$ cat config.mk
export PLATFORM = ihp-sg13g2
export DESIGN_NAME = rom_sequencer
export DESIGN_NICKNAME = d
export VERILOG_FILES = /design/src/rtl/rom_seq_pkg.sv /design/src/rtl/rom_sequencer.sv
export SDC_FILE = /design/constraint.sdc
export NUM_CORES = 1
export LEC_CHECK = 0
export BUFFER_PORTS_ARGS = -buffer_cell sg13g2_buf_2
export CELL_PAD_IN_SITES_DETAIL_PLACEMENT = 2
export CELL_PAD_IN_SITES_GLOBAL_PLACEMENT = 2
export CORE_UTILIZATION = 34
export DETAILED_ROUTE_END_ITERATION = 10
export PLACE_DENSITY = 0.8
export SLEW_MARGIN = 20
export SYNTH_ARGS = -nofsm -noshare
export SYNTH_HDL_FRONTEND = slang
export SYNTH_SLANG_ARGS = --single-unit
$ cat constraint.sdc
create_clock -name CLK -period 2 [get_ports CLK]
set_input_delay 0.4 -clock CLK [delete_from_list [all_inputs] [get_ports CLK]]
set_output_delay 0.4 -clock CLK [all_outputs]
set_load 0.05 [all_outputs]
$ cat src/rtl/rom_seq_pkg.sv
// Shared types and constants for the servo-motion ROM sequencer.
//   state_t     : sequencer FSM states
//   *_MSB/*_LSB : field positions inside a 32-bit motion ROM word
package rom_seq_pkg;

  typedef enum logic [1:0] {
    ST_IDLE  = 2'd0,
    ST_WAIT  = 2'd1,
    ST_LATCH = 2'd2,
    ST_HOLD  = 2'd3
  } state_t;

  localparam int unsigned DATA_W  = 32;
  localparam int unsigned ADDR_W  = 8;
  localparam int unsigned SERVO_W = 8;
  localparam int unsigned TIME_W  = 8;

  localparam int unsigned SERVO1_MSB = 31;
  localparam int unsigned SERVO1_LSB = 24;
  localparam int unsigned SERVO2_MSB = 23;
  localparam int unsigned SERVO2_LSB = 16;
  localparam int unsigned SERVO3_MSB = 15;
  localparam int unsigned SERVO3_LSB = 8;
  localparam int unsigned TIME_MSB   = 7;
  localparam int unsigned TIME_LSB   = 0;

endpackage

$ cat src/rtl/rom_sequencer.sv
// Steps through the servo-motion ROM, presenting each word's three servo
// angles for T * TICK_CYCLES clocks, where T is the word's time field.
// Ports:
//   CLK, RST_N        clock (rising edge), async active-low reset
//   start, stop       start pulse (ignored while busy), abort level (wins)
//   address           ROM address (ROM has registered output, 1-cycle latency)
//   DATOS             ROM word {servo1, servo2, servo3, time}
//   servo1..3         current angle targets
//   pos_valid         one-cycle pulse when new angles are latched
//   busy              high while a sequence is in progress
//   done              one-cycle pulse at sequence end or zero-time word
module rom_sequencer
  import rom_seq_pkg::*;
#(
  parameter int unsigned TICK_CYCLES = 1_000_000,
  parameter logic [7:0]  LAST_ADDR   = 8'd11,
  parameter logic        LOOP        = 1'b0
) (
  input  logic        CLK,
  input  logic        RST_N,
  input  logic        start,
  input  logic        stop,
  output logic [7:0]  address,
  input  logic [31:0] DATOS,
  output logic [7:0]  servo1,
  output logic [7:0]  servo2,
  output logic [7:0]  servo3,
  output logic        pos_valid,
  output logic        busy,
  output logic        done
);

  // Wide enough to hold 255 * TICK_CYCLES without truncation.
  localparam int unsigned CNT_W = TIME_W + $clog2(TICK_CYCLES);

  state_t             state, state_nxt;
  logic [CNT_W-1:0]   cnt, cnt_nxt;
  logic [ADDR_W-1:0]  address_nxt;
  logic [SERVO_W-1:0] servo1_nxt, servo2_nxt, servo3_nxt;
  logic               pos_valid_nxt, busy_nxt, done_nxt;
  logic [TIME_W-1:0]  time_f;

  assign time_f = DATOS[TIME_MSB:TIME_LSB];

  // State and output registers.
  always_ff @(posedge CLK or negedge RST_N) begin
    if (!RST_N) begin
      state     <= ST_IDLE;
      cnt       <= '0;
      address   <= '0;
      servo1    <= '0;
      servo2    <= '0;
      servo3    <= '0;
      pos_valid <= 1'b0;
      busy      <= 1'b0;
      done      <= 1'b0;
    end else begin
      state     <= state_nxt;
      cnt       <= cnt_nxt;
      address   <= address_nxt;
      servo1    <= servo1_nxt;
      servo2    <= servo2_nxt;
      servo3    <= servo3_nxt;
      pos_valid <= pos_valid_nxt;
      busy      <= busy_nxt;
      done      <= done_nxt;
    end
  end

  // Next-state and next-output logic.
  always_comb begin
    state_nxt     = state;
    cnt_nxt       = cnt;
    address_nxt   = address;
    servo1_nxt    = servo1;
    servo2_nxt    = servo2;
    servo3_nxt    = servo3;
    pos_valid_nxt = 1'b0;
    done_nxt      = 1'b0;

    if (stop) begin
      // Abort: servos keep their last angles, no done pulse.
      state_nxt = ST_IDLE;
      cnt_nxt   = '0;
    end else begin
      case (state)
        ST_IDLE: begin
          if (start) begin
            address_nxt = '0;
            state_nxt   = ST_WAIT;
          end
        end
        ST_WAIT: begin
          state_nxt = ST_LATCH;
        end
        ST_LATCH: begin
          if (time_f != '0) begin
            servo1_nxt    = DATOS[SERVO1_MSB:SERVO1_LSB];
            servo2_nxt    = DATOS[SERVO2_MSB:SERVO2_LSB];
            servo3_nxt    = DATOS[SERVO3_MSB:SERVO3_LSB];
            pos_valid_nxt = 1'b1;
            // Counter reaching zero marks the last of T*TICK_CYCLES hold edges.
            cnt_nxt       = CNT_W'(time_f) * CNT_W'(TICK_CYCLES) - CNT_W'(1);
            state_nxt     = ST_HOLD;
          end else begin
            // Zero-time word is an end marker.
            done_nxt  = 1'b1;
            state_nxt = ST_IDLE;
          end
        end
        ST_HOLD: begin
          if (cnt == '0) begin
            if (address != LAST_ADDR) begin
              address_nxt = address + ADDR_W'(1);
              state_nxt   = ST_WAIT;
            end else if (LOOP) begin
              address_nxt = '0;
              state_nxt   = ST_WAIT;
            end else begin
              done_nxt  = 1'b1;
              state_nxt = ST_IDLE;
            end
          end else begin
            cnt_nxt = cnt - CNT_W'(1);
          end
        end
        default: begin
          state_nxt = ST_IDLE;
        end
      endcase
    end

    busy_nxt = (state_nxt != ST_IDLE);
  end

endmodule

$ cat ihp-sg13g2_excerpts/config.mk
# Some lines of ihp-sg13g2/config.mk
# A value set with ?= is a default, which the design's own settings replace.
export DONT_USE_CELLS += \
sg13g2_lgcp_1 \
sg13g2_sighold \
sg13g2_slgcp_1 \
sg13g2_dfrbp_2
export IO_PLACER_V ?= Metal2
export IO_PLACER_H ?= Metal3
export CORE_MARGIN ?= 17.5
export PLACE_DENSITY ?= 0.65
export MIN_ROUTING_LAYER    ?= Metal2
export MAX_ROUTING_LAYER    ?= Metal5
$ cat ihp-sg13g2_excerpts/tech.lef
# Some lines of ihp-sg13g2/lef/sg13g2_tech.lef
LAYER Metal1
  TYPE ROUTING ;
  DIRECTION HORIZONTAL ;
  PITCH 0.42 ;
  WIDTH 0.16 ;
END Metal1
LAYER Metal2
  TYPE ROUTING ;
  DIRECTION VERTICAL ;
  PITCH 0.48 ;
  WIDTH 0.20 ;
END Metal2
LAYER Metal3
  TYPE ROUTING ;
  DIRECTION HORIZONTAL ;
  PITCH 0.42 ;
  WIDTH 0.20 ;
END Metal3
LAYER Metal4
  TYPE ROUTING ;
  DIRECTION VERTICAL ;
  PITCH 0.48 ;
  WIDTH 0.20 ;
END Metal4
LAYER Metal5
  TYPE ROUTING ;
  DIRECTION HORIZONTAL ;
  PITCH 0.42 ;
  WIDTH 0.20 ;
END Metal5
# Some lines of ihp-sg13g2/lef/sg13g2_stdcell.lef
SITE CoreSite
  CLASS CORE ;
  SIZE 0.48 BY 3.78 ;
END CoreSite
$ cat ihp-sg13g2_excerpts/setRC.tcl
# Some lines of ihp-sg13g2/setRC.tcl
# kohm/um and pF/um, for estimates until the routed wires are extracted.
set_layer_rc -layer Metal2 -resistance 2.53519E-03 -capacitance 1.69121E-04
set_layer_rc -layer Metal3 -resistance 1.54329E-03 -capacitance 1.82832E-04
set_layer_rc -layer Metal4 -resistance 6.31424E-04 -capacitance 1.66454E-04
set_layer_rc -layer Metal5 -resistance 6.84051E-04 -capacitance 8.57431E-05
set_wire_rc -signal -resistance 2.07259E-03 -capacitance 1.73072E-04
set_wire_rc -clock -resistance 2.48603E-03 -capacitance 1.44812E-04
$ cat ihp-sg13g2_excerpts/cells.lib
/* Parts of the Liberty data used for synthesis and timing (excerpt, values as in the source). It
   holds, for a selection of cell families, the type with the most total area after synthesis of run
   1. Some cells of the worst setup path after layout of run 1 are included. Delay tables are given
   for some arcs of that path. Of an arc's conditions, only those that set its delay on the path are
   kept. Further tables are examples, with their first few index points only. Everything else is
   left out. */
/* ihp-sg13g2/lib/sg13g2_stdcell_typ_1p20V_25C.lib */
library (sg13g2_stdcell_typ_1p20V_25C) {
  delay_model : table_lookup;
  capacitive_load_unit (1,pf);
  leakage_power_unit : "1pW";
  time_unit : "1ns";
  voltage_unit : "1V";
  nom_temperature : 25;
  nom_voltage : 1.2;
  operating_conditions (sg13g2_stdcell_typ_1p20V_25C) {
    process : 1;
    temperature : 25;
    voltage : 1.2;
  }
  power_lut_template (POWER_7x7ds1) {
    variable_1 : input_transition_time;
    variable_2 : total_output_net_capacitance;
  }
  lu_table_template (TIMING_DELAY_7x7ds1) {
    variable_1 : input_net_transition;
    variable_2 : total_output_net_capacitance;
  }
  power_lut_template (passive_POWER_7x1ds1) {
    variable_1 : input_transition_time;
  }
  cell (sg13g2_a21oi_1) {
    area : 9.072;
    cell_leakage_power : 114.477;
    pin (Y) {
      direction : "output";
      function : "!((A1*A2)+B1)";
      timing () {
        related_pin : "B1";
        timing_sense : negative_unate;
        timing_type : combinational;
        when : "(A1 * !A2)";
        cell_fall (TIMING_DELAY_7x7ds1) {
          index_1 ("0.0186, 0.0966, 0.174, 0.3294, 0.6408, 1.263, 2.5074");
          index_2 ("0.001, 0.0234, 0.039, 0.0648, 0.108, 0.18, 0.3");
          values ( \
            "0.0222611, 0.0743531, 0.10908, 0.166455, 0.262454, 0.422416, 0.68893", \
            "0.0440485, 0.120523, 0.158282, 0.216673, 0.31273, 0.47274, 0.739557", \
            "0.0556424, 0.155019, 0.199287, 0.263072, 0.361697, 0.521813, 0.78804", \
            "0.0705636, 0.206756, 0.263456, 0.340963, 0.451861, 0.618426, 0.885465", \
            "0.0902977, 0.282609, 0.35997, 0.462048, 0.600134, 0.793414, 1.07854", \
            "0.11463, 0.387467, 0.498386, 0.638619, 0.826027, 1.07259, 1.41312", \
            "0.142128, 0.521548, 0.682962, 0.887897, 1.14802, 1.48885, 1.93339" \
          );
        }
      }
    }
    pin (A1) {
      direction : "input";
      capacitance : 0.00301392;
    }
    pin (A2) {
      direction : "input";
      capacitance : 0.00304949;
    }
    pin (B1) {
      direction : "input";
      capacitance : 0.00287829;
    }
  }
  cell (sg13g2_and3_1) {
    area : 12.7008;
    pin (X) {
      direction : "output";
      function : "(A*B*C)";
      timing () {
        related_pin : "B";
        timing_sense : positive_unate;
        timing_type : combinational;
        cell_fall (TIMING_DELAY_7x7ds1) {
          index_1 ("0.0186, 0.0966, 0.174, 0.3294, 0.6408, 1.263, 2.5074");
          index_2 ("0.001, 0.0234, 0.039, 0.0648, 0.108, 0.18, 0.3");
          values ( \
            "0.0656577, 0.1233, 0.158554, 0.216025, 0.312122, 0.472035, 0.738394", \
            "0.102498, 0.161188, 0.196473, 0.254147, 0.350312, 0.510173, 0.776378", \
            "0.126763, 0.187159, 0.222501, 0.280332, 0.376346, 0.536444, 0.802641", \
            "0.161503, 0.22569, 0.261164, 0.319097, 0.415339, 0.575236, 0.841622", \
            "0.20901, 0.28044, 0.316142, 0.374215, 0.47055, 0.62985, 0.896479", \
            "0.266823, 0.351106, 0.388785, 0.446504, 0.542639, 0.702145, 0.968107", \
            "0.333945, 0.437544, 0.479415, 0.539161, 0.636429, 0.795597, 1.06211" \
          );
        }
      }
    }
    pin (A) {
      direction : "input";
      capacitance : 0.00253572;
    }
    pin (B) {
      direction : "input";
      capacitance : 0.00251441;
    }
    pin (C) {
      direction : "input";
      capacitance : 0.00252248;
    }
  }
  cell (sg13g2_dfrbpq_1) {
    area : 48.9888;
    cell_leakage_power : 510.516;
    pin (Q) {
      direction : "output";
      function : "IQ";
    }
    pin (CLK) {
      direction : "input";
      capacitance : 0.00276968;
      internal_power () {
        rise_power (passive_POWER_7x1ds1) {
          index_1 ("0.0186, 0.0966");
          values ( \
            "0.0110468, 0.0106605" \
          );
        }
      }
    }
    pin (D) {
      direction : "input";
      capacitance : 0.00141962;
    }
    pin (RESET_B) {
      direction : "input";
      capacitance : 0.00508666;
    }
    ff (IQ,IQN) {
      clear : "RESET_B'";
      clocked_on : "CLK";
      next_state : "D";
    }
  }
  cell (sg13g2_mux2_1) {
    area : 18.144;
    cell_leakage_power : 246.339;
    pin (X) {
      direction : "output";
      function : "(!S*A0)+(S*A1)";
    }
    pin (A0) {
      direction : "input";
      capacitance : 0.00278055;
    }
    pin (A1) {
      direction : "input";
      capacitance : 0.00288461;
    }
    pin (S) {
      direction : "input";
      capacitance : 0.00505031;
    }
  }
  cell (sg13g2_o21ai_1) {
    area : 9.072;
    cell_leakage_power : 126.64;
    pin (Y) {
      direction : "output";
      function : "!((A1+A2)*B1)";
      internal_power () {
        related_pin : "B1";
        rise_power (POWER_7x7ds1) {
          index_1 ("0.0186, 0.0966");
          index_2 ("0.001, 0.0234, 0.039");
          values ( \
            "0.00172614, 0.00224959, 0.00224182", \
            "0.00156982, 0.00200902, 0.00204874" \
          );
        }
      }
    }
    pin (A1) {
      direction : "input";
      capacitance : 0.00337155;
    }
    pin (A2) {
      direction : "input";
      capacitance : 0.0033406;
    }
    pin (B1) {
      direction : "input";
      capacitance : 0.00320963;
    }
  }
}
=== Use of the excerpt's cells after synthesis of run 1 ===
{| class="wikitable"
|+ Instances and area
! library cell !! number !! area of all instances (um2)
|-
| dfrbpq_1 || 65 || 3184.3
|-
| o21ai_1 || 94 || 852.8
|-
| a21oi_1 || 68 || 616.9
|-
| mux2_1 || 29 || 526.2
|-
| and3_1 || 8 || 101.6
|-
| types not in the excerpt (29) || 493 || 4822.0
|-
| all cells || 757 || 10103.7
|}

=== Slew, load and delay along the final worst setup path of run 1 ===
With extracted wires. A load is pins plus wire; the timer also models wire resistance, so a delay can differ from the table's value at that load.

* Path kind: input port to flip-flop
* Arrival at the input port: 0.4000 ns

{| class="wikitable"
|+ Arc by arc
! library cell !! pins !! edge in and out !! wire delay to the input (ns) !! input transition (ns) !! fanout !! load (pF) !! cell delay (ns)
|-
| buf_2 || A to X || rise to rise || 0.0000 || 0.0001 || 5 || 0.0411 || 0.1080
|-
| buf_8 || A to X || rise to rise || 0.0003 || 0.0920 || 8 || 0.0390 || 0.1062
|-
| buf_1 || A to X || rise to rise || 0.0010 || 0.0346 || 2 || 0.0083 || 0.0780
|-
| and2_1 || B to X || rise to rise || 0.0001 || 0.0428 || 4 || 0.0195 || 0.1374
|-
| a21oi_1 || B1 to Y || rise to fall || 0.0002 || 0.0902 || 1 || 0.0102 || 0.0729
|-
| a22oi_1 || A1 to Y || fall to rise || 0.0002 || 0.0866 || 2 || 0.0250 || 0.2237
|-
| buf_1 || A to X || rise to rise || 0.0006 || 0.2381 || 1 || 0.0044 || 0.1260
|-
| nand2_1 || B to Y || rise to fall || 0.0000 || 0.0356 || 1 || 0.0111 || 0.0836
|-
| xnor2_1 || B to Y || fall to fall || 0.0002 || 0.1099 || 2 || 0.0190 || 0.1826
|-
| nor4_2 || A to Y || fall to rise || 0.0004 || 0.1295 || 1 || 0.0206 || 0.2621
|-
| buf_2 || A to X || rise to rise || 0.0007 || 0.2287 || 2 || 0.0126 || 0.1489
|-
| nand3_1 || C to Y || rise to fall || 0.0001 || 0.0444 || 1 || 0.0046 || 0.0880
|-
| and3_1 || B to X || fall to fall || 0.0000 || 0.0813 || 2 || 0.0142 || 0.1294
|-
| o21ai_1 || A2 to Y || fall to rise || 0.0003 || 0.0551 || 1 || 0.0056 || 0.1054
|-
| nand3_1 || C to Y || rise to fall || 0.0001 || 0.0933 || 1 || 0.0024 || 0.0904
|}

* Data arrival time: 2.3470 ns
* Data required time: 2.1684 ns
* Path slack: -0.1786 ns

==> results of run 1 <==
==> layout make-up <==
| class | count | area, um^2 |
|---|---|---|
| multi-input combinational | 600 | 6410 |
| timing repair buffer | 382 | 3410 |
| fill | 1950 | 15300 |
| clock inverter | 15 | 81.6 |
| clock buffer | 17 | 749 |
| inverter | 26 | 145 |
| sequential | 65 | 3180 |
==> worst reg2reg max path, stage delays in order, from the launching register on <==
cell and delay, ns:
dfrbpq_1 0.21, nor4_2 0.21, nor2b_2 0.17, and4_1 0.20
and4_2 0.22, a21oi_2 0.11, buf_1 0.13, nand2_1 0.10
nand2b_2 0.10, buf_1 0.09, buf_1 0.08, o21ai_1 0.05
nand2_1 0.08, o21ai_1 0.05
==> power breakdown <==
| part | internal [mW] | switching, mW | total (mW) |
|---|---|---|---|
| Clock | 1.22 | 0.532 | 1.75 |
| Combinational | 0.885 | 1.55 | 2.43 |
| Sequential | 2.25 | 0.186 | 2.44 |
==> cells in the mapped netlist <==
| master | count |
|---|---|
| nand4_1 | 7 |
| buf_4 | 7 |
| nor2_1 | 62 |
| and2_1 | 22 |
| nand2b_1 | 25 |
| nand2_1 | 49 |
| or2_1 | 9 |
| buf_2 | 17 |
| buf_8 | 1 |
| and4_1 | 6 |
| a221oi_1 | 17 |
| a21oi_1 | 68 |
| nand3b_1 | 3 |
| buf_16 | 1 |
| a21o_1 | 23 |
| xor2_1 | 12 |
| inv_1 | 26 |
| or4_1 | 4 |
| o21ai_1 | 94 |
| nor2b_1 | 21 |
| nor2_2 | 2 |
| buf_1 | 40 |
| dfrbpq_1 | 65 |
| nand3_1 | 24 |
| a22oi_1 | 18 |
| or3_1 | 9 |
| xnor2_1 | 33 |
| nor3_1 | 34 |
| mux2_2 | 1 |
| nor4_1 | 17 |
| a21oi_2 | 1 |
| mux2_1 | 29 |
| nor3_2 | 2 |
| and3_1 | 8 |
==> path summary, 6_finish.rpt <==
kind	endpoint	cells past startpoint
min in group asynchronous	servo3[2]$_DFFE_PN0P_	1
min	cnt[20]$_DFFE_PN0P_	2
max	cnt[25]$_DFFE_PN0P_	15
max in group asynchronous	cnt[24]$_DFFE_PN0P_	3
min reg2reg	cnt[20]$_DFFE_PN0P_	2
max reg2reg	cnt[6]$_DFFE_PN0P_	13
==> kinds of logic (layout without fill, tap and decap cells) <==
family                    Yosys count  count (layout)
and+or+nand+nor                   304             304
xor gates and xnor gates           45              45
DFF                                65              65
AOI/OAI and AO/OA                 221             221
buffers and inverters              92             440
muxes                              30              30
==> registers in the layout (all words and copies together) (netlist names) <==
name and flops:
busy 1, pos_valid 1, servo3 8, state 2
servo2 8, address 8, servo1 8, cnt 28
done 1
==> what timing repair did <==
item,4_1_cts,5_1_grt
gates resized for setup,8,69
setup buffers,10,37
pin swaps,2,61
endpoints found under the setup margin,21,31
==> per-layer routing <==
metal | vias to the layer above | track usage [%]
Metal1 | 3405 | -
Metal2 | 3878 | 34.4
Metal3 | 436 | 14.9
Metal4 | 4 | 0.714
Metal5 | - | 0
==> flow_summary.toml, run 1 <==
[global_route]
gr-total-overflow = 0
grt_max_degree = 17
grt_pass1_wl_um = 58300
grt.total_usage_pct = 11.9
first_global_vias = 7460
antenna_found_initial = 0

[floorplanning]
dieHeight_um = 207
core_area_um2 = 29200
io_pins = 71
die_x_um = 207
tap_cells = 0
num_rows = 45
die-area_um2 = 43000
start_util_pct = 34.6

[drt]
routed_wl_um = 42300
ant_nets = 0
wl_metal2_um = 23500
wl_per_cell_um = 38.3
dr.first_iter.drc_count = 629
wl_metal4_um = 4070
vias = 7723
drc = 0
drtPass1Iterations = 7
metal3WireLength_um = 14700
dr.max_layer_used = "Metal5"
viasPerCell = 6.99

[clocking]
numCtsBuffers = 17
clk_path_buf_depth = 2
cts_hold_buf = 0
root_buffer = "buf_8"
worstSkewPairLatency_ns = 0.29
htree_num_levels = 4
numClockSinks = 65
cts.clk_slew.worst_paths_ns = 0.03
tritoncts = "done"

[timing]
drv_fanout = 1
final_hold_viol_count = 0
tightestPinTransition_ns = 0.431
setup_ws_ns = -0.179
timing.hold.ws_ns = 0.298
min_period_ns = 2.18
rsz0062_at_grt = "yes"
fin_crit_sh_pct = 109
slew_viol_final = 0
slew_headroom_pct = 82.8
max_freq_ghz = 0.459
finalSetupTns_ns = -0.689
setup_violations = 8
fin_skew_ns = 0.00450

[flow_run]
drv_cap = 0

[run_status]
status = "complete, but fails checks"
violations = "fanout limit, setup timing"

[yosys]
synthSimpleGateAreaFrac_pct = 27.2
ys_warn_count = 1
yosys.area.top_type = "dfrbpq_1"
synth_area_leaders = "dfrbpq_1 32%, o21ai_1 8.4%, a21oi_1 6.1%, mux2_1 5.2%, xnor2_1 4.7%"
synthesis.instances = 757
synth_comb_area_leader = "simple AND/OR/NAND/NOR gates"
syn_nets = 793
synth_mux_area_share_pct = 5.41
synth.avg_cell_area_um2 = 13.3
netlist_area_um2 = 10100
ys_ff_latch = 65
synth_compound_area_share_pct = 22.0
ys_seq_area_share_pct = 31.5
netlist-cell-type-count = 34
synth_xor_area_share_pct = 6.46
synth_top_area_share_pct = 31.5

[critical_path]
critical-path-top-delay-family = "simple AND/OR/NAND/NOR gates"
cp.arrival_ns = 2.35
crit-reg2reg-launch = "cnt[10]$_DFFE_PN0P_"
end_kind = "flip-flop"
crit_chain = "buf_2 > buf_8 > buf_1 > and2_1 > a21oi_1 > a22oi_1 > buf_1 > nand2_1 > xnor2_1 > nor4_2 > buf_2 > nand3_1 > and3_1 > o21ai_1 > nand3_1"
cpMaxStageDelayCell = "nor4_2"
criticalPathCategory = "in2reg"
crit_start = "DATOS[2]"
slowest_delay_ns = 0.26
cp.required_ns = 2.17
regToRegSetupSlack_ns = 0.06
startpoint_type = "primary input"
crit_buf_inv = 5
crit_fanout = 8

[finish]
final_area_um2 = 14000
syn2layout_area_growth_pct = 38.4
fin_cells = 1105
final_common_cell = "buf_1"
nets = 1128
utilization_pct = 47.8
final_cell_mix = "231 x buf_1, 115 x buf_2, 94 x o21ai_1"
drive_gt1_share_pct = 20.1
num_antenna_cells = 0

[worst_hold_path]
hp-class = "reg2reg"
worstHoldStart = "cnt[20]$_DFFE_PN0P_"

[place]
placed_cell_area_um2 = 12400
portBuffers = 70
globalplace.congestion = 0.508
dp_hpwl_um = 27500
preCtsSetupSlack_ns = -0.344
placedCellCount = 1028

[pwr]
p_total_mw = 6.62
ir_worst_vdd_v = 0.0160
power_density_nw_per_um2 = 474
p_leak_nw = 1030
(Power assumes the default switching activity.)
==> run 2, diff against run 1 <==
--- a/config.mk
+++ b/config.mk
@@ -6,11 +6,13 @@
 export NUM_CORES = 1
 export LEC_CHECK = 0
 export BUFFER_PORTS_ARGS = -buffer_cell sg13g2_buf_2
+export CAP_MARGIN = 20
 export CELL_PAD_IN_SITES_DETAIL_PLACEMENT = 2
 export CELL_PAD_IN_SITES_GLOBAL_PLACEMENT = 2
 export CORE_UTILIZATION = 34
 export DETAILED_ROUTE_END_ITERATION = 10
 export PLACE_DENSITY = 0.8
+export REMOVE_ABC_BUFFERS = 1
 export SLEW_MARGIN = 20
 export SYNTH_ARGS = -nofsm -noshare
 export SYNTH_HDL_FRONTEND = slang
==> run 2 against run 1 <==
Effect of this change: the run still ends with fanout limit, setup timing unresolved; maximum frequency up 3.5%; sequential power about the same; largest power group is now combinational logic; combinational power about the same; cell count up 1.1%; count of clock-buffer cells in the layout unchanged; die area unchanged; total power up 0.91%.
==> flow_summary.toml, run 2 (synthesis gave the netlist of run 1 again) <==
[timing]
max_freq_ghz = 0.475
rsz0062_at_grt = "yes"
drv_fanout = 1
tightestPinTransition_ns = 0.476
fin_skew_ns = 0.0123
setup_ws_ns = -0.104
setup_violations = 3
timing.hold.ws_ns = 0.298
fin_crit_sh_pct = 105
finalSetupTns_ns = -0.223
slew_viol_final = 0
final_hold_viol_count = 0
slew_headroom_pct = 81.0
min_period_ns = 2.10

[clocking]
htree_num_levels = 4
cts.clk_slew.worst_paths_ns = 0.03
clk_path_buf_depth = 2
numCtsBuffers = 17
tritoncts = "done"
numClockSinks = 65
cts_hold_buf = 0
root_buffer = "buf_8"
worstSkewPairLatency_ns = 0.30

[drt]
vias = 7669
metal3WireLength_um = 14600
routed_wl_um = 41200
dr.first_iter.drc_count = 644
drc = 0
wl_metal2_um = 23700
drtPass1Iterations = 5
viasPerCell = 6.87
wl_per_cell_um = 36.9
ant_nets = 0
wl_metal4_um = 2830

[place]
portBuffers = 70
globalplace.congestion = 0.492
dp_hpwl_um = 27800

[finish]
final_cell_mix = "252 x buf_1, 106 x buf_2, 94 x o21ai_1"
num_antenna_cells = 0
drive_gt1_share_pct = 18.9
final_common_cell = "buf_1"
largest_reg_flops = 28
syn2layout_area_growth_pct = 38.9
largest-register = "cnt"
nets = 1140

[floorplanning]
die_x_um = 207
core_area_um2 = 29200
io_pins = 71
tap_cells = 0
dieHeight_um = 207
die-area_um2 = 43000
start_util_pct = 34.6
num_rows = 45

[pwr]
p_total_mw = 6.68
p_leak_nw = 1020
ir_worst_vdd_v = 0.00872
power_density_nw_per_um2 = 476

[global_route]
gr-total-overflow = 0
first_global_vias = 7436
grt.total_usage_pct = 11.7
grt_pass1_wl_um = 56900
antenna_found_initial = 0
grt_max_degree = 17

[critical_path]
cpMaxStageDelayCell = "a221oi_1"
r2r_cells = 11
crit_fanout = 8
slowest_delay_ns = 0.25
regToRegSetupSlack_ns = -0.09
cp.required_ns = 2.14
end_kind = "flip-flop"
crit-reg2reg-launch = "cnt[1]$_DFFE_PN0P_"
critical-path-top-delay-family = "compound AO/OA/AOI/OAI gates"
cp.arrival_ns = 2.24
crit_buf_inv = 5
crit_chain = "buf_4 > buf_1 > inv_1 > buf_2 > a221oi_1 > o21ai_1 > a21oi_2 > o21ai_1 > buf_1 > a21oi_2 > nand3_1 > a21oi_2 > a21oi_1 > o21ai_1"
startpoint_type = "primary input"
criticalPathCategory = "in2reg"
r2r-end = "address[5]$_DFFE_PN0P_"

[flow_run]
drv_cap = 0

[worst_hold_path]
min_to = "servo3[0]$_DFFE_PN0P_"
worstHoldStart = "DATOS[8]"
hp-class = "in2reg"
min_path_cells = 2

[run_status]
violations = "fanout limit, setup timing"
status = "complete, but fails checks"
-- run 2: layer usage --
metal   share of wire, %  global-route usage, %  vias to the layer above
Metal5             0.063                      0                        -
Metal4               6.9                  0.538                        5
Metal3                35                   14.7                      337
Metal2                58                   33.5                     3892
Metal1                 -                      -                     3435
-- run 2: cell type report --
cell class,count,area (um^2)
repair buffers,394,3480
multi-input cells,600,6400
clock inverters,15,81.6
flip-flops and latches,65,3190
clock buffers,17,749
fillers,1970,15200
inverters,26,143
-- run 2: power by group --
| part | switching (mW) | total (mW) | internal (mW) |
|---|---|---|---|
| Combinational | 1.56 | 2.46 | 0.901 |
| Sequential | 0.183 | 2.44 | 2.25 |
| Clock | 0.565 | 1.78 | 1.22 |
| Total | 2.31 | 6.68 | 4.37 |
-- run 2: worst max path at each step --
stage / start / end / slack (ns) / cells past startpoint
CTS: cnt[0]$_DFFE_PN0P_ / cnt[6]$_DFFE_PN0P_ / 0.001 / 12
global placement: DATOS[3] / cnt[23]$_DFFE_PN0P_ / -0.20 / 12
finish: DATOS[1] / cnt[27]$_DFFE_PN0P_ / -0.10 / 14
floorplan: DATOS[5] / cnt[24]$_DFFE_PN0P_ / -0.14 / 10
detailed placement: DATOS[3] / cnt[23]$_DFFE_PN0P_ / -0.37 / 12
global route: cnt[1]$_DFFE_PN0P_ / address[5]$_DFFE_PN0P_ / -0.17 / 11
-- run 2: through the flow --
stage | cell area [um^2] | cells | utilization, % | setup WS [ns]
floorplan | 9490 | 691 | - | -0.143
global placement | 12400 | 1033 | 42.6 | -0.200
detailed placement | 12400 | 1033 | 42.6 | -0.374
CTS | 13400 | 1076 | 45.8 | 0.00124
global route | 14000 | 1117 | 48.0 | -0.171
finish | 14000 | 1117 | 48.0 | -0.104
-- run 2: what timing repair did --
action / in CTS / in global routing
pin swaps: 6 / 53
cloned: 0 / 0
endpoints found under the setup margin: 33 / 51
hold endpoints to repair: 0 / 0
resized for setup: 10 / 63
setup buffers: 11 / 41
==> run 3, diff against run 2 <==
--- a/config.mk
+++ b/config.mk
@@ -9,9 +9,11 @@
 export CAP_MARGIN = 20
 export CELL_PAD_IN_SITES_DETAIL_PLACEMENT = 2
 export CELL_PAD_IN_SITES_GLOBAL_PLACEMENT = 2
-export CORE_UTILIZATION = 34
+export CORE_ASPECT_RATIO = 0.6
+export CORE_UTILIZATION = 38
+export CTS_BUF_LIST = sg13g2_buf_4 sg13g2_buf_8
 export DETAILED_ROUTE_END_ITERATION = 10
-export PLACE_DENSITY = 0.8
+export PLACE_DENSITY = 0.85
 export REMOVE_ABC_BUFFERS = 1
 export SLEW_MARGIN = 20
 export SYNTH_ARGS = -nofsm -noshare
==> constraint.sdc (replaced) <==
create_clock -name CLK -period 1.99 [get_ports CLK]
set_input_delay 0.398 -clock CLK [delete_from_list [all_inputs] [get_ports CLK]]
set_output_delay 0.398 -clock CLK [all_outputs]
set_load 0.05 [all_outputs]
==> run 3 against run 2 <==
Effect of this change: the flow still finishes with violations (fanout limit, setup timing); register-to-register slack lost 0.10 ns; worst hold slack gained 0.031 ns; via count grew 23%; non-clock buffer count grew 62; clock power shrank 29%; critical path type unchanged; largest cell class unchanged; largest power group unchanged.
==> flow_summary.toml, run 3 (synthesis gave the netlist of run 1 again) <==
[finish]
drive_gt1_share_pct = 27.6
syn2layout_area_growth_pct = 50.0
final_common_cell = "buf_1"
num_antenna_cells = 0
fillers = 1682
utilization_pct = 57.8
nets = 1202
largest_reg_flops = 28
final_area_um2 = 15200
largest-register = "cnt"
final_cell_mix = "256 x buf_1, 136 x buf_2, 94 x o21ai_1"

[floorplanning]
die-area_um2 = 39600
start_util_pct = 38.5
die_x_um = 246
num_rows = 33
io_pins = 71
dieHeight_um = 161
tap_cells = 0
core_area_um2 = 26200

[drt]
dr.first_iter.drc_count = 1170
routed_wl_um = 65600
wl_per_cell_um = 55.7
viasPerCell = 7.97
drc = 0
drtPass1Iterations = 5
vias = 9402
ant_nets = 0

[global_route]
gr-total-overflow = 0
grt_pass1_wl_um = 79800
antenna_found_initial = 0
grt_max_degree = 17
grt.total_usage_pct = 18.6
first_global_vias = 8666

[clocking]
worstSkewPairLatency_ns = 0.25
clk_path_buf_depth = 2
cts_hold_buf = 0
tritoncts = "done"
numCtsBuffers = 17
root_buffer = "buf_8"
numClockSinks = 65
cts.clk_slew.worst_paths_ns = 0.04
htree_num_levels = 4

[timing]
fin_crit_sh_pct = 122
fin_skew_ns = 0.0155
slew_headroom_pct = 76.4
tightestPinTransition_ns = 0.592
setup_ws_ns = -0.445
final_hold_viol_count = 0
timing.hold.ws_ns = 0.329
rsz0062_at_grt = "yes"
slew_viol_final = 0
min_period_ns = 2.44
drv_fanout = 1
max_freq_ghz = 0.411
setup_violations = 32

[critical_path]
criticalPathCategory = "in2reg"
regToRegSetupSlack_ns = -0.19
cp.arrival_ns = 2.55
crit_fanout = 5
end_kind = "flip-flop"
startpoint_type = "primary input"
cp.required_ns = 2.10

[place]
placed_cell_area_um2 = 12600
dp_hpwl_um = 32100
preCtsSetupSlack_ns = -0.504
globalplace.congestion = 0.487
portBuffers = 70

[pwr]
ir_worst_vdd_v = 0.0124
power_density_nw_per_um2 = 451
p_total_mw = 6.83
p_leak_nw = 788

[run_status]
violations = "fanout limit, setup timing"
status = "complete, but fails checks"

[worst_hold_path]
hp-class = "reg2reg"

[flow_run]
drv_cap = 0
-- run 3: changes by cell type in the layout (fill, tap and decap cells not counted), moves of 6 or more --
cell and change:
nor2_2 +6, nor2b_1 -6, a21oi_2 +15, buf_16 -7
buf_2 +30, nor3_1 -6, nand2_2 +6, nand2_1 -6
buf_8 +42, buf_4 -7, a21oi_1 -15, nor3_2 +6
nor2b_2 +6, nor2_1 -6
-- run 3: worst paths after layout --
path,cells past startpoint,end,startpoint
worst min register to register,1,servo2[2]$_DFFE_PN0P_,servo2[2]$_DFFE_PN0P_
max in group asynchronous,3,cnt[2]$_DFFE_PN0P_,RST_N
min in group asynchronous,1,servo2[2]$_DFFE_PN0P_,RST_N
worst max-delay path,15,cnt[24]$_DFFE_PN0P_,DATOS[5]
worst min-delay path,1,servo2[2]$_DFFE_PN0P_,servo2[2]$_DFFE_PN0P_
worst max register to register,13,cnt[6]$_DFFE_PN0P_,cnt[3]$_DFFE_PN0P_
-- run 3: repair_timing --
| item | CTS | global route |
|---|---|---|
| pin swaps | 68 | 124 |
| hold endpoints to repair | 0 | 0 |
| setup endpoints to repair | 55 | 32 |
| setup buffers | 51 | 59 |
| gates resized for setup | 107 | 115 |
-- run 3: cell type report --
class | instances | area [um^2] | share of cell area (%)
Timing Repair Buffer | 456 | 4700 | 31.0
Inverter | 26 | 151 | 0.994
Sequential cell | 65 | 3190 | 21.1
Clock inverter | 15 | 81.6 | 0.539
Multi-Input combinational cell | 600 | 6640 | 43.8
Clock buffer | 17 | 401 | 2.65
-- run 3: metrics by stage --
stage                     TNS, ns  cells
after floorplan            -0.306    691
after global placement      -6.19   1045
after detailed placement   -14.43   1045
after CTS                 -0.0390   1127
after global routing        -6.50   1179
final                       -5.37   1179
-- run 3: power breakdown --
group,total (mW),internal (mW),switching (mW)
sequential,2.54,2.26,0.282
clock,1.27,0.648,0.621
combinational,3.02,1.05,1.97
-- run 3: critical path: stages --
cell,delay [ns]
buf_8,0.07
xnor2_1,0.15
buf_2,0.14
a21oi_2,0.09
or4_1,0.25
o21ai_1,0.21
nand2_2,0.12
buf_2,0.11
nor3_2,0.18
a221oi_1,0.15
buf_2,0.13
buf_2,0.08
mux2_2,0.16
nand4_1,0.21
nand3_1,0.10
-- run 3: layer usage --
| metal | part of all wire [%] | global-route usage (%) | wire, um | up-vias |
|---|---|---|---|---|
| Metal5 | 0.83 | 0 | 545 | - |
| Metal1 | - | - | - | 3550 |
| Metal4 | 14 | 4.35 | 8990 | 56 |
| Metal3 | 41 | 26.3 | 27100 | 959 |
| Metal2 | 44 | 46.7 | 29000 | 4837 |
